<file path="config.mk">
export PLATFORM = ihp-sg13g2
export DESIGN_NAME = wb_dbg_bridge
export DESIGN_NICKNAME = d
export VERILOG_FILES = /design/src/rtl/wb_dbg_bridge.sv
export SDC_FILE = /design/constraint.sdc
export NUM_CORES = 1
export LEC_CHECK = 0
export BUFFER_PORTS_ARGS = -buffer_cell sg13g2_buf_2
export CORE_MARGIN = 24
export CORE_UTILIZATION = 25
export DETAILED_ROUTE_END_ITERATION = 10
export PLACE_DENSITY = 0.51
export SYNTH_ARGS = -nofsm -noshare
export SYNTH_HDL_FRONTEND = slang
export SYNTH_SLANG_ARGS = --single-unit
</file>
<file path="constraint.sdc">
create_clock -name clk -period 6.59 [get_ports clk]
set_input_delay 0.659 -clock clk [delete_from_list [all_inputs] [get_ports clk]]
set_output_delay 0.659 -clock clk [all_outputs]
set_load 0.05 [all_outputs]
</file>
<file path="src/rtl/wb_dbg_bridge.sv">
// ============================================================================
// Module  : wb_dbg_bridge
// Brief   : UART-style byte command bridge to a 32-bit Wishbone master.
// Rev     : 1.0 - initial release
// ============================================================================
`default_nettype none

module wb_dbg_bridge #(
  parameter int unsigned bus_timeout = 1024,
  parameter int unsigned rx_timeout  = 100000
) (
  input  logic        clk,
  input  logic        reset,
  input  logic [7:0]  rx_data,
  input  logic        rx_valid,
  output logic [7:0]  tx_data,
  output logic        tx_wr,
  input  logic        tx_busy,
  output logic [31:0] wb_adr_o,
  output logic [31:0] wb_dat_o,
  input  logic [31:0] wb_dat_i,
  output logic [3:0]  wb_sel_o,
  output logic        wb_we_o,
  output logic        wb_cyc_o,
  output logic        wb_stb_o,
  input  logic        wb_ack_i,
  input  logic        wb_err_i
);

  localparam logic [2:0] C_IDLE   = 3'd0;
  localparam logic [2:0] C_ADDR   = 3'd1;
  localparam logic [2:0] C_DATA   = 3'd2;
  localparam logic [2:0] C_BUS    = 3'd3;
  localparam logic [2:0] C_RESP   = 3'd4;
  localparam logic [2:0] C_TXWAIT = 3'd5;

  localparam logic [7:0] C_CMD_W = 8'h57;
  localparam logic [7:0] C_CMD_R = 8'h52;
  localparam logic [7:0] C_ACK   = 8'h06;
  localparam logic [7:0] C_NAK   = 8'h15;

  localparam int unsigned RXW = $clog2(rx_timeout + 1);
  localparam int unsigned BTW = $clog2(bus_timeout + 1);

  logic [2:0]     state_q, state_d;
  logic [1:0]     cnt_q, cnt_d;
  logic           we_q, we_d;
  logic [31:0]    adr_q, adr_d;
  logic [31:0]    dat_q, dat_d;
  logic [RXW-1:0] idle_q, idle_d;
  logic [BTW-1:0] bto_q, bto_d;
  logic           cyc_q, cyc_d;
  logic [31:0]    resp_q, resp_d;
  logic [1:0]     rem_q, rem_d;
  logic           first_q, first_d;
  logic [7:0]     tx_data_q, tx_data_d;
  logic           tx_wr_q, tx_wr_d;

  // State register: async reset drops cyc/stb without waiting for a clock.
  always_ff @(posedge clk or posedge reset) begin
    if (reset) begin
      state_q   <= C_IDLE;
      cnt_q     <= '0;
      we_q      <= 1'b0;
      adr_q     <= '0;
      dat_q     <= '0;
      idle_q    <= '0;
      bto_q     <= '0;
      cyc_q     <= 1'b0;
      resp_q    <= '0;
      rem_q     <= '0;
      first_q   <= 1'b0;
      tx_data_q <= '0;
      tx_wr_q   <= 1'b0;
    end else begin
      state_q   <= state_d;
      cnt_q     <= cnt_d;
      we_q      <= we_d;
      adr_q     <= adr_d;
      dat_q     <= dat_d;
      idle_q    <= idle_d;
      bto_q     <= bto_d;
      cyc_q     <= cyc_d;
      resp_q    <= resp_d;
      rem_q     <= rem_d;
      first_q   <= first_d;
      tx_data_q <= tx_data_d;
      tx_wr_q   <= tx_wr_d;
    end
  end

  // Next-state and datapath logic.
  always_comb begin
    state_d   = state_q;
    cnt_d     = cnt_q;
    we_d      = we_q;
    adr_d     = adr_q;
    dat_d     = dat_q;
    idle_d    = idle_q;
    bto_d     = bto_q;
    cyc_d     = cyc_q;
    resp_d    = resp_q;
    rem_d     = rem_q;
    first_d   = 1'b0;
    tx_data_d = tx_data_q;
    tx_wr_d   = 1'b0;

    case (state_q)
      C_IDLE: begin
        if (rx_valid && (rx_data == C_CMD_W || rx_data == C_CMD_R)) begin
          state_d = C_ADDR;
          we_d    = (rx_data == C_CMD_W);
          cnt_d   = '0;
          idle_d  = '0;
        end
      end
      C_ADDR: begin
        if (rx_valid) begin
          adr_d  = {adr_q[23:0], rx_data};
          cnt_d  = cnt_q + 2'd1;
          idle_d = '0;
          if (cnt_q == 2'd3) begin
            if (we_q) begin
              state_d = C_DATA;
              cnt_d   = '0;
            end else begin
              state_d = C_BUS;
              cyc_d   = 1'b1;
              bto_d   = '0;
            end
          end
        end else if (idle_q == RXW'(rx_timeout - 1)) begin
          state_d = C_IDLE;
        end else begin
          idle_d = idle_q + 1'b1;
        end
      end
      C_DATA: begin
        if (rx_valid) begin
          dat_d  = {dat_q[23:0], rx_data};
          cnt_d  = cnt_q + 2'd1;
          idle_d = '0;
          if (cnt_q == 2'd3) begin
            state_d = C_BUS;
            cyc_d   = 1'b1;
            bto_d   = '0;
          end
        end else if (idle_q == RXW'(rx_timeout - 1)) begin
          state_d = C_IDLE;
        end else begin
          idle_d = idle_q + 1'b1;
        end
      end
      C_BUS: begin
        // err wins over ack when both arrive together.
        if (wb_ack_i || wb_err_i) begin
          cyc_d   = 1'b0;
          state_d = C_RESP;
          if (wb_err_i) begin
            resp_d = {C_NAK, 24'h0};
            rem_d  = 2'd0;
          end else if (we_q) begin
            resp_d = {C_ACK, 24'h0};
            rem_d  = 2'd0;
          end else begin
            resp_d = wb_dat_i;
            rem_d  = 2'd3;
          end
        end else if (bto_q == BTW'(bus_timeout - 1)) begin
          cyc_d   = 1'b0;
          state_d = C_RESP;
          resp_d  = {C_NAK, 24'h0};
          rem_d   = 2'd0;
        end else begin
          bto_d = bto_q + 1'b1;
        end
      end
      C_RESP: begin
        if (!tx_busy) begin
          tx_wr_d   = 1'b1;
          tx_data_d = resp_q[31:24];
          resp_d    = {resp_q[23:0], 8'h0};
          first_d   = 1'b1;
          state_d   = C_TXWAIT;
        end
      end
      C_TXWAIT: begin
        // The first TXWAIT cycle gives the transmitter time to raise busy.
        if (!first_q && !tx_busy) begin
          if (rem_q != 2'd0) begin
            rem_d   = rem_q - 2'd1;
            state_d = C_RESP;
          end else begin
            state_d = C_IDLE;
          end
        end
      end
      default: state_d = C_IDLE;
    endcase
  end

  // Output logic.
  always_comb begin
    wb_adr_o = adr_q;
    wb_dat_o = dat_q;
    wb_sel_o = 4'hF;
    wb_we_o  = we_q;
    wb_cyc_o = cyc_q;
    wb_stb_o = cyc_q;
    tx_data  = tx_data_q;
    tx_wr    = tx_wr_q;
  end

endmodule

`default_nettype wire

</file>
==> results.toml, run 1 <==
[clocking]
clkTransAtPathRegs_ps = 30
htree_levels = 5
insertion_delay_ps = 370
ctsHoldBuffers = 0
clk_path_buf_depth = 3
cts_tree = "built"
cts_buffers = 49
post_cts_resized = 0
cts-root-buf = "buf_8"
clock_sinks = 142
post-cts-setup-buffer-count = 0

[sta]
fmax_mhz = 492
rsz0062_at_grt = "false"
fin_crit_ps = 2030
max_slew_margin_pct = 82.5
finalSetupTns_ps = 0
hold_viol_final = 0
whs_ps = 261
period_share_pct = 30.9
drv_slew = 0
setup_violations = 0
tightestPinTransition_ps = 438
fin_skew_ps = 9.06
drv_fanout = 1

[place]
globalplace.congestion = 0.537
hpwl_mm = 18.8
io_buffers = 121

[logic_synthesis]
synth_top_area_share_pct = 58.6
syn_inst = 597
yosysTopAreaCell = "dfrbpq_1"
yosysSeqAreaShare_pct = 58.6
synth.area.top_cells = "dfrbpq_1, mux2_1, o21ai_1, nand2_1, a22oi_1"
yosysUniqueCellTypes = 33
yosys_register_bits = 142
synthesis.area_sq_um = 11900
syn_avg_cell_area_sq_um = 19.9
synth_warnings = 1

[worst_setup_path]
reg2reg_depth = 10
endpoint_kind = "asynchronous set/reset pin"
path_depth = 8
worstSetupPathType = "in -> async"
crit_slowest_cell = "buf_1"
cp_cell_sequence = "buf_2 > inv_1 > buf_1 > buf_1 > buf_1 > buf_1 > buf_1 > buf_1"
rr_endpoint = "resp_q[8]$_DFFE_PP0P_"
required_ps = 6780
critPathMaxStageDelay_ps = 250
critPathMaxFanout = 8
critPathLaunchType = "input pin"
worstReg2RegStart = "state_q[1]$_DFFE_PP0P_"
path_buf_inv = 8
rrSetupSlack_ps = 4710
crit_path_start = "reset"
path_delay_family = "buffers and inverters"
crit_arrival_ps = 2220
critical_path.endpoint = "wb_adr_o[10]$_DFFE_PP0P_"
crit_top_cell = "buf_1"

[min_path]
hold_path_class = "reg -> reg"

[floorplanning]
design.core.area_sq_um = 46000
die_w_um = 266
ios = 126
initial_core_util_pct = 25.8
tap_cells = 0
die_height_um = 266
num_rows = 56
die_area_sq_um = 70700

[route]
drc = 0
metal3_length_mm = 13.5
dr.pass1.iters = 4
drt-metal2-wl_mm = 10.9
drt_iter0_markers = 280
vias_per_cell = 6.14
num_vias = 4928
top_layer = "Metal4"
antenna_left = 0
routed_wl_mm = 24.7
metal4_length_um = 232
wire_per_inst_um = 30.8

[power_and_ir_drop]
power_density_nw_per_um2 = 246
peakVddDrop_v = 0.00245
p_leak_nw = 2060

[layout]
final_cell_mix = "dfrbpq_1, buf_2, mux2_1"
drive_above_1_share_pct = 22.6
finish.net_count = 836
area_delta_synth_final_pct = 22.8
antenna_cells = 0
layout_commonest_cell = "dfrbpq_1"
nFillCells = 2995

[global_routing]
gr-total-overflow = 0
grt_pass1_vias = 5218
grt_max_degree = 17
grt_first_pass_wirelength_mm = 36.9
antenna_found_initial = 0
grt.total_usage_pct = 4.62

[run_status]
outcome = "finished with violations"
violations = "max-fanout violations"

[flow_run]
cap_violations = 0
area by class of cell:
type,count,area (sq um),area share [%]
tie cells,4,29.0,0.199
clock inverters,14,76.2,0.523
inverters,24,131,0.897
multi-input cells,386,4320,29.7
repair buffers,183,1550,10.6
flip-flops and latches,142,6960,47.8
clock buffers,49,1500,10.3
metrics by stage:
stage               power (mW)  area [sq um]  std cells  util, %  setup slack (ps)
floorplan                 2.34         11900        600        -              3300
global placement          2.57         13000        739     28.2              4190
detailed placement        2.57         13000        739     28.2              4130
CTS                       3.62         14600        802     31.7              4560
global route              3.74         14600        802     31.7              4410
finish                    3.59         14600        802     31.7              4560
cells in the mapped netlist:
cell	number
inv_1	24
nand3b_1	6
buf_2	23
buf_16	1
and2_1	7
a21oi_2	1
or3_1	12
nand2_1	52
or2_1	4
a21o_1	1
tiehi	1
buf_1	16
nor2_1	19
a21oi_1	31
a221oi_1	3
buf_4	2
a22oi_1	26
nand4_1	10
nor2b_2	1
or4_1	2
xnor2_1	2
buf_8	2
nor2_2	4
and3_1	2
o21ai_1	70
nand3_1	22
mux2_1	77
nor4_2	4
a21o_2	1
nor2b_1	6
nor3_1	15
dfrbpq_1	142
nand2b_1	8
worst reg2reg max path, stage delays in order (launching register included):
cell      delay [ps]
dfrbpq_1         210
buf_1            160
buf_1            150
nand2_1          160
nor2_2           220
o21ai_1          170
and2_1           150
buf_1            150
buf_1            150
buf_1            140
o21ai_1          100
state kept, by name (all words and copies together), names as in the netlist:
name / count
tx_wr: 1
rem_q: 2
wb_we_o: 1
bto_q: 11
wb_cyc_o: 1
wb_adr_o: 32
tx_data: 8
idle_q: 17
wb_dat_o: 32
resp_q: 32
cnt_q: 2
state_q: 3
report_power, final:
| part | internal [mW] | total [mW] | switching, mW |
|---|---|---|---|
| registers | 1.54 | 1.65 | 0.118 |
| clock network | 0.725 | 1.04 | 0.316 |
| logic | 0.313 | 0.890 | 0.577 |
| total | 2.57 | 3.59 | 1.01 |
metal layers:
layer / vias up / global-route usage (%)
Metal5: - / 0
Metal2: 2258 / 9.53
Metal4: 0 / 0
Metal1: 2618 / -
Metal3: 52 / 8.94
worst min-delay path by stage:
| stage | from | end | cells past startpoint |
|---|---|---|---|
| floorplan | bto_q[10]$_DFFE_PP0P_ | bto_q[10]$_DFFE_PP0P_ | 2 |
| global route | bto_q[10]$_DFFE_PP0P_ | bto_q[10]$_DFFE_PP0P_ | 2 |
| CTS | bto_q[10]$_DFFE_PP0P_ | bto_q[10]$_DFFE_PP0P_ | 2 |
| finish | bto_q[10]$_DFFE_PP0P_ | bto_q[10]$_DFFE_PP0P_ | 2 |
| global placement | bto_q[10]$_DFFE_PP0P_ | bto_q[10]$_DFFE_PP0P_ | 2 |
| detailed placement | bto_q[10]$_DFFE_PP0P_ | bto_q[10]$_DFFE_PP0P_ | 2 |
logic make-up after synthesis:
kind of cell	synth area share, %
AO/OA/AOI/OAI	10.8
XOR/XNOR	0.245
buffers and inverters	4.86
flip-flops	58.6
multiplexers	11.8
other	0.0612
AND/OR/NAND/NOR	13.6
No activity file was read; power rests on OpenSTA's default activity.
==> run 2: changes to the inputs <==
==> constraint.sdc (replaced) <==
create_clock -name clk -period 2 [get_ports clk]
set_input_delay 0.2 -clock clk [delete_from_list [all_inputs] [get_ports clk]]
set_output_delay 0.2 -clock clk [all_outputs]
set_load 0.05 [all_outputs]
==> results.toml, run 2 (synthesis results as in run 1) <==
[flow_run]
cap_violations = 0

[layout]
drive_above_1_share_pct = 23.0
antenna_cells = 0
layout_commonest_cell = "dfrbpq_1"
final_cell_mix = "dfrbpq_1, buf_2, mux2_1"
finish.net_count = 861
area_delta_synth_final_pct = 25.6
layout.cells.non_filler = 827

[clocking]
clk_path_buf_depth = 3
clock_sinks = 142
cts_buffers = 49
cts-root-buf = "buf_8"
cts_tree = "built"
htree_levels = 5
post_cts_resized = 0
clkTransAtPathRegs_ps = 30
insertion_delay_ps = 370

[global_routing]
grt_first_pass_wirelength_mm = 38.6
grtUsagemetal2_pct = 10.6
antenna_found_initial = 0
use_metal4_pct = 0
gr-usage-metal3_pct = 8.98
grt.total_usage_pct = 4.86
gr-total-overflow = 0
grt_pass1_vias = 5388
busiest_layer = "Metal2"
grt_max_degree = 17

[place]
dp_cells = 750
hpwl_mm = 19.8
io_buffers = 121
globalplace.congestion = 0.545

[run_status]
outcome = "finished with violations"
violations = "max-fanout violations"

[route]
drc = 0
vias_per_cell = 6.05
routed_wl_mm = 25.8
antenna_left = 0
wire_per_inst_um = 31.2
num_vias = 5002
dr.pass1.iters = 4
drt_iter0_markers = 167

[worst_setup_path]
critPathLaunchType = "input pin"
critPathMaxFanout = 8
required_ps = 2240
endpoint_kind = "flip-flop"
worstSetupPathType = "in -> reg"
crit_arrival_ps = 1900

[sta]
hold_viol_final = 0
finalSetupTns_ps = 0
fin_skew_ps = 10.5
drv_fanout = 1
fin_crit_ps = 1660
rsz0062_at_grt = "false"
period_share_pct = 83.2
drv_slew = 0
max_slew_margin_pct = 84.2
tightestPinTransition_ps = 396
fmax_mhz = 601
setup_violations = 0

[floorplanning]
die_area_sq_um = 70700
design.core.area_sq_um = 46000
ios = 126
tap_cells = 0
die_height_um = 266
num_rows = 56
die_w_um = 266
initial_core_util_pct = 25.8

[power_and_ir_drop]
power_density_nw_per_um2 = 799
peakVddDrop_v = 0.0166
p_leak_nw = 2040

[min_path]
hold_path_class = "in -> reg"
run 2: layout make-up:
class,count,area (sq um)
sequential,142,6960
multi-input combinational,386,4320
timing repair buffer,208,1880
fill,2980,31100
clock inverter,14,76.2
inverter,24,132
tie,4,29.0
clock buffer,49,1500
run 2: report_power, final:
part,internal (mW),switching (mW)
Clock,2.39,1.04
Sequential,5.06,0.399
Combinational,1.08,1.92
run 2: repair_timing:
action | 4_1_cts | 5_1_grt
hold buffers | 14 | 0
hold endpoints to repair | 16 | 0
setup buffers | 0 | 0
run 2: per-layer routing:
metal / up-vias / routed length, um / share of wire, %
Metal5: - / 28 / 0.11
Metal4: 2 / 86 / 0.33
Metal3: 16 / 13500 / 52
Metal2: 2304 / 12200 / 47
Metal1: 2680 / - / -
run 2: metrics by stage:
step	util [%]	area (sq um)	total power [mW]	worst slack, ps	hold WS, ps
after floorplan	-	11900	7.70	355	243
after global placement	28.4	13100	8.50	356	257
after detailed placement	28.4	13100	8.51	319	258
after CTS	32.4	14900	12.0	318	19.1
after global routing	32.4	14900	12.4	210	11.2
final	32.4	14900	11.9	336	39.0
run 2: final timing paths:
path                                        from                       end  slack [ps]  cells past startpoint
max                                   rx_data[3]    idle_q[12]$_DFFE_PP0P_         340                     10
min                                 wb_dat_i[10]    resp_q[10]$_DFFE_PP0P_          40                      3
max reg2reg                idle_q[5]$_DFFE_PP0P_    idle_q[12]$_DFFE_PP0P_         420                      8
min reg2reg                bto_q[10]$_DFFE_PP0P_     bto_q[10]$_DFFE_PP0P_         260                      2
max in group asynchronous                  reset  wb_dat_o[29]$_DFFE_PP0P_        1330                      5
min in group asynchronous                  reset   wb_dat_o[7]$_DFFE_PP0P_         240                      3
run 2: worst max-delay path: stages:
cell           delay, ps
dlygate4sd3_1        360
buf_2                 90
nand3b_1             150
nor4_2               210
a21o_2               190
nand4_1              150
buf_2                160
buf_1                150
or3_1                170
a21oi_1               70
==> run 3: changes to the inputs <==
--- a/config.mk
+++ b/config.mk
@@ -5,11 +5,12 @@
 export SDC_FILE = /design/constraint.sdc
 export NUM_CORES = 1
 export LEC_CHECK = 0
+export ABC_AREA = 1
 export BUFFER_PORTS_ARGS = -buffer_cell sg13g2_buf_2
 export CORE_MARGIN = 24
 export CORE_UTILIZATION = 25
 export DETAILED_ROUTE_END_ITERATION = 10
-export PLACE_DENSITY = 0.51
+export PLACE_DENSITY = 0.53
 export SYNTH_ARGS = -nofsm -noshare
 export SYNTH_HDL_FRONTEND = slang
 export SYNTH_SLANG_ARGS = --single-unit
==> constraint.sdc (replaced) <==
create_clock -name clk -period 1.4 [get_ports clk]
set_input_delay 0.14 -clock clk [delete_from_list [all_inputs] [get_ports clk]]
set_output_delay 0.14 -clock clk [all_outputs]
set_load 0.05 [all_outputs]
==> results.toml, run 3 <==
[logic_synthesis]
synth_top_area_share_pct = 59.2
synth_warnings = 1
yosys_register_bits = 142
synthesis.area_sq_um = 11800
yosysSeqAreaShare_pct = 59.2
syn_avg_cell_area_sq_um = 17.1
syn_inst = 687
synth.area.top_cells = "dfrbpq_1, o21ai_1, nand2_1, a21oi_1, inv_1"
yosysTopAreaCell = "dfrbpq_1"
netlist_top_cells_count = "dfrbpq_1, nand2_1, o21ai_1"
ys.flop_type = "dfrbpq_1"
yosysUniqueCellTypes = 31
synth.most_common_cell = "dfrbpq_1"

[clocking]
htree_levels = 5
cts_buffers = 49
clkTransAtPathRegs_ps = 30
clk_path_buf_depth = 3
clock_sinks = 142
cts_tree = "built"
cts-root-buf = "buf_8"
insertion_delay_ps = 370

[sta]
setup_ws_ps = 87.7
fmax_mhz = 762
period_share_pct = 93.7
drv_slew = 0
finalSetupTns_ps = 0
whs_ps = 9.42
rsz0062_at_grt = "false"
hold_viol_final = 0
setup_violations = 0
drv_fanout = 1
tightestPinTransition_ps = 283
fin_skew_ps = 9.01
max_slew_margin_pct = 88.7
fin_crit_ps = 1310

[route]
metal3_length_mm = 13.3
num_vias = 5408
antenna_left = 0
drt_iter0_markers = 214
wire_per_inst_um = 26.4
drc = 0
routed_wl_mm = 25.6
metal4_length_um = 89
vias_per_cell = 5.58
drt-metal2-wl_mm = 12.2
dr.pass1.iters = 4

[worst_setup_path]
crit_arrival_ps = 1560
path_buf_inv = 5
endpoint_kind = "flip-flop"
critical_path.endpoint = "idle_q[11]$_DFFE_PP0P_"
cp_cell_sequence = "dlygate4sd3_1 > buf_2 > nor3_2 > buf_2 > nand3_1 > nand2_1 > nand2_1 > nor2_2 > buf_8 > buf_2 > nand4_1 > nand2_1 > nand2_1 > nor2b_1"
path_depth = 14
rr_endpoint = "resp_q[9]$_DFFE_PP0P_"
critPathMaxStageDelay_ps = 360
rrSetupSlack_ps = 130
worstReg2RegStart = "bto_q[8]$_DFFE_PP0P_"
worstSetupPathType = "in -> reg"
critPathLaunchType = "input pin"
reg2reg_depth = 8
crit_top_cell = "nand2_1"
critPathMaxFanout = 8
crit_path_start = "rx_data[3]"
path_delay_family = "buffers and inverters"
crit_slowest_cell = "dlygate4sd3_1"
required_ps = 1650

[layout]
layout_commonest_cell = "dfrbpq_1"
postLayoutCellArea_sq_um = 15500
final_cell_mix = "dfrbpq_1, buf_2, nand2_1"
layout.cells.non_filler = 970
finish.net_count = 1004
postLayoutCoreUtil_pct = 33.8
area_delta_synth_final_pct = 31.7
antenna_cells = 0
drive_above_1_share_pct = 23.5

[run_status]
violations = "max-fanout violations"
outcome = "finished with violations"

[floorplanning]
num_rows = 56
die_area_sq_um = 70100
initial_core_util_pct = 25.6
ios = 126
die_height_um = 265
tap_cells = 0
design.core.area_sq_um = 45800
die_w_um = 265

[global_routing]
grt_pass1_vias = 5722
grt_first_pass_wirelength_mm = 39.0
antenna_found_initial = 0
gr-total-overflow = 0
grt_max_degree = 17
grt.total_usage_pct = 4.86

[min_path]
hold_path_class = "in -> reg"

[place]
dp_cells = 876
placed_area_sq_um = 13400
place_ws_ps = 54.0
hpwl_mm = 19.6
io_buffers = 121
globalplace.congestion = 0.536

[power_and_ir_drop]
power_density_nw_per_um2 = 1180
finalPower_mw = 18.2
p_leak_nw = 2000
peakVddDrop_v = 0.0175

[flow_run]
cap_violations = 0
## run 3: tightest hold or removal path, stage by stage
cell	delay, ps
buf_2	70
nand2_1	60
a21oi_1	70
## run 3: where the power goes
| group | switching (mW) | internal [mW] |
|---|---|---|
| registers | 0.585 | 7.52 |
| clock network | 1.52 | 3.41 |
| logic | 3.47 | 1.69 |
| total | 5.57 | 12.6 |
## run 3: worst min path at each step
stage	startpoint	to	depth (start not counted)
finish	rx_data[0]	wb_we_o$_DFFE_PP0P_	3
detailed placement	bto_q[10]$_DFFE_PP0P_	bto_q[10]$_DFFE_PP0P_	2
floorplan	rx_data[0]	wb_we_o$_DFFE_PP0P_	2
CTS	wb_dat_i[23]	resp_q[23]$_DFFE_PP0P_	3
global placement	bto_q[10]$_DFFE_PP0P_	bto_q[10]$_DFFE_PP0P_	2
global route	reset	resp_q[0]$_DFFE_PP0P_	2
## run 3: layer usage
metal	vias up	part of all wire (%)	GRT usage [%]
Metal1	2945	-	-
Metal4	0	0.35	0
Metal5	-	0	0
Metal2	2435	48	10.6
Metal3	28	52	8.93
## run 3: logic make-up after synthesis
family,count (synthesis),share of synthesized area (%)
AO/OA/AOI/OAI,168,13.4
XOR/XNOR,4,0.494
buffers and inverters,120,7.60
flip-flops,142,59.2
multiplexers,20,3.09
other,1,0.0618
AND/OR/NAND/NOR,232,16.1
## run 3: layout make-up
class                      instances  area, sq um
clock inverter                    14         76.2
multi-input combinational        424         3940
clock buffer                      49         1500
sequential                       142         6960
inverter                          84          488
timing repair buffer             253         2490
fill                            2945        30300
tie                                4         29.0
## run 3: timing repair
action	CTS	global route
hold buffers	30	0
endpoints found under the hold margin	33	0
setup buffers	0	1
gates resized for setup	0	10
setup endpoints to repair	0	26
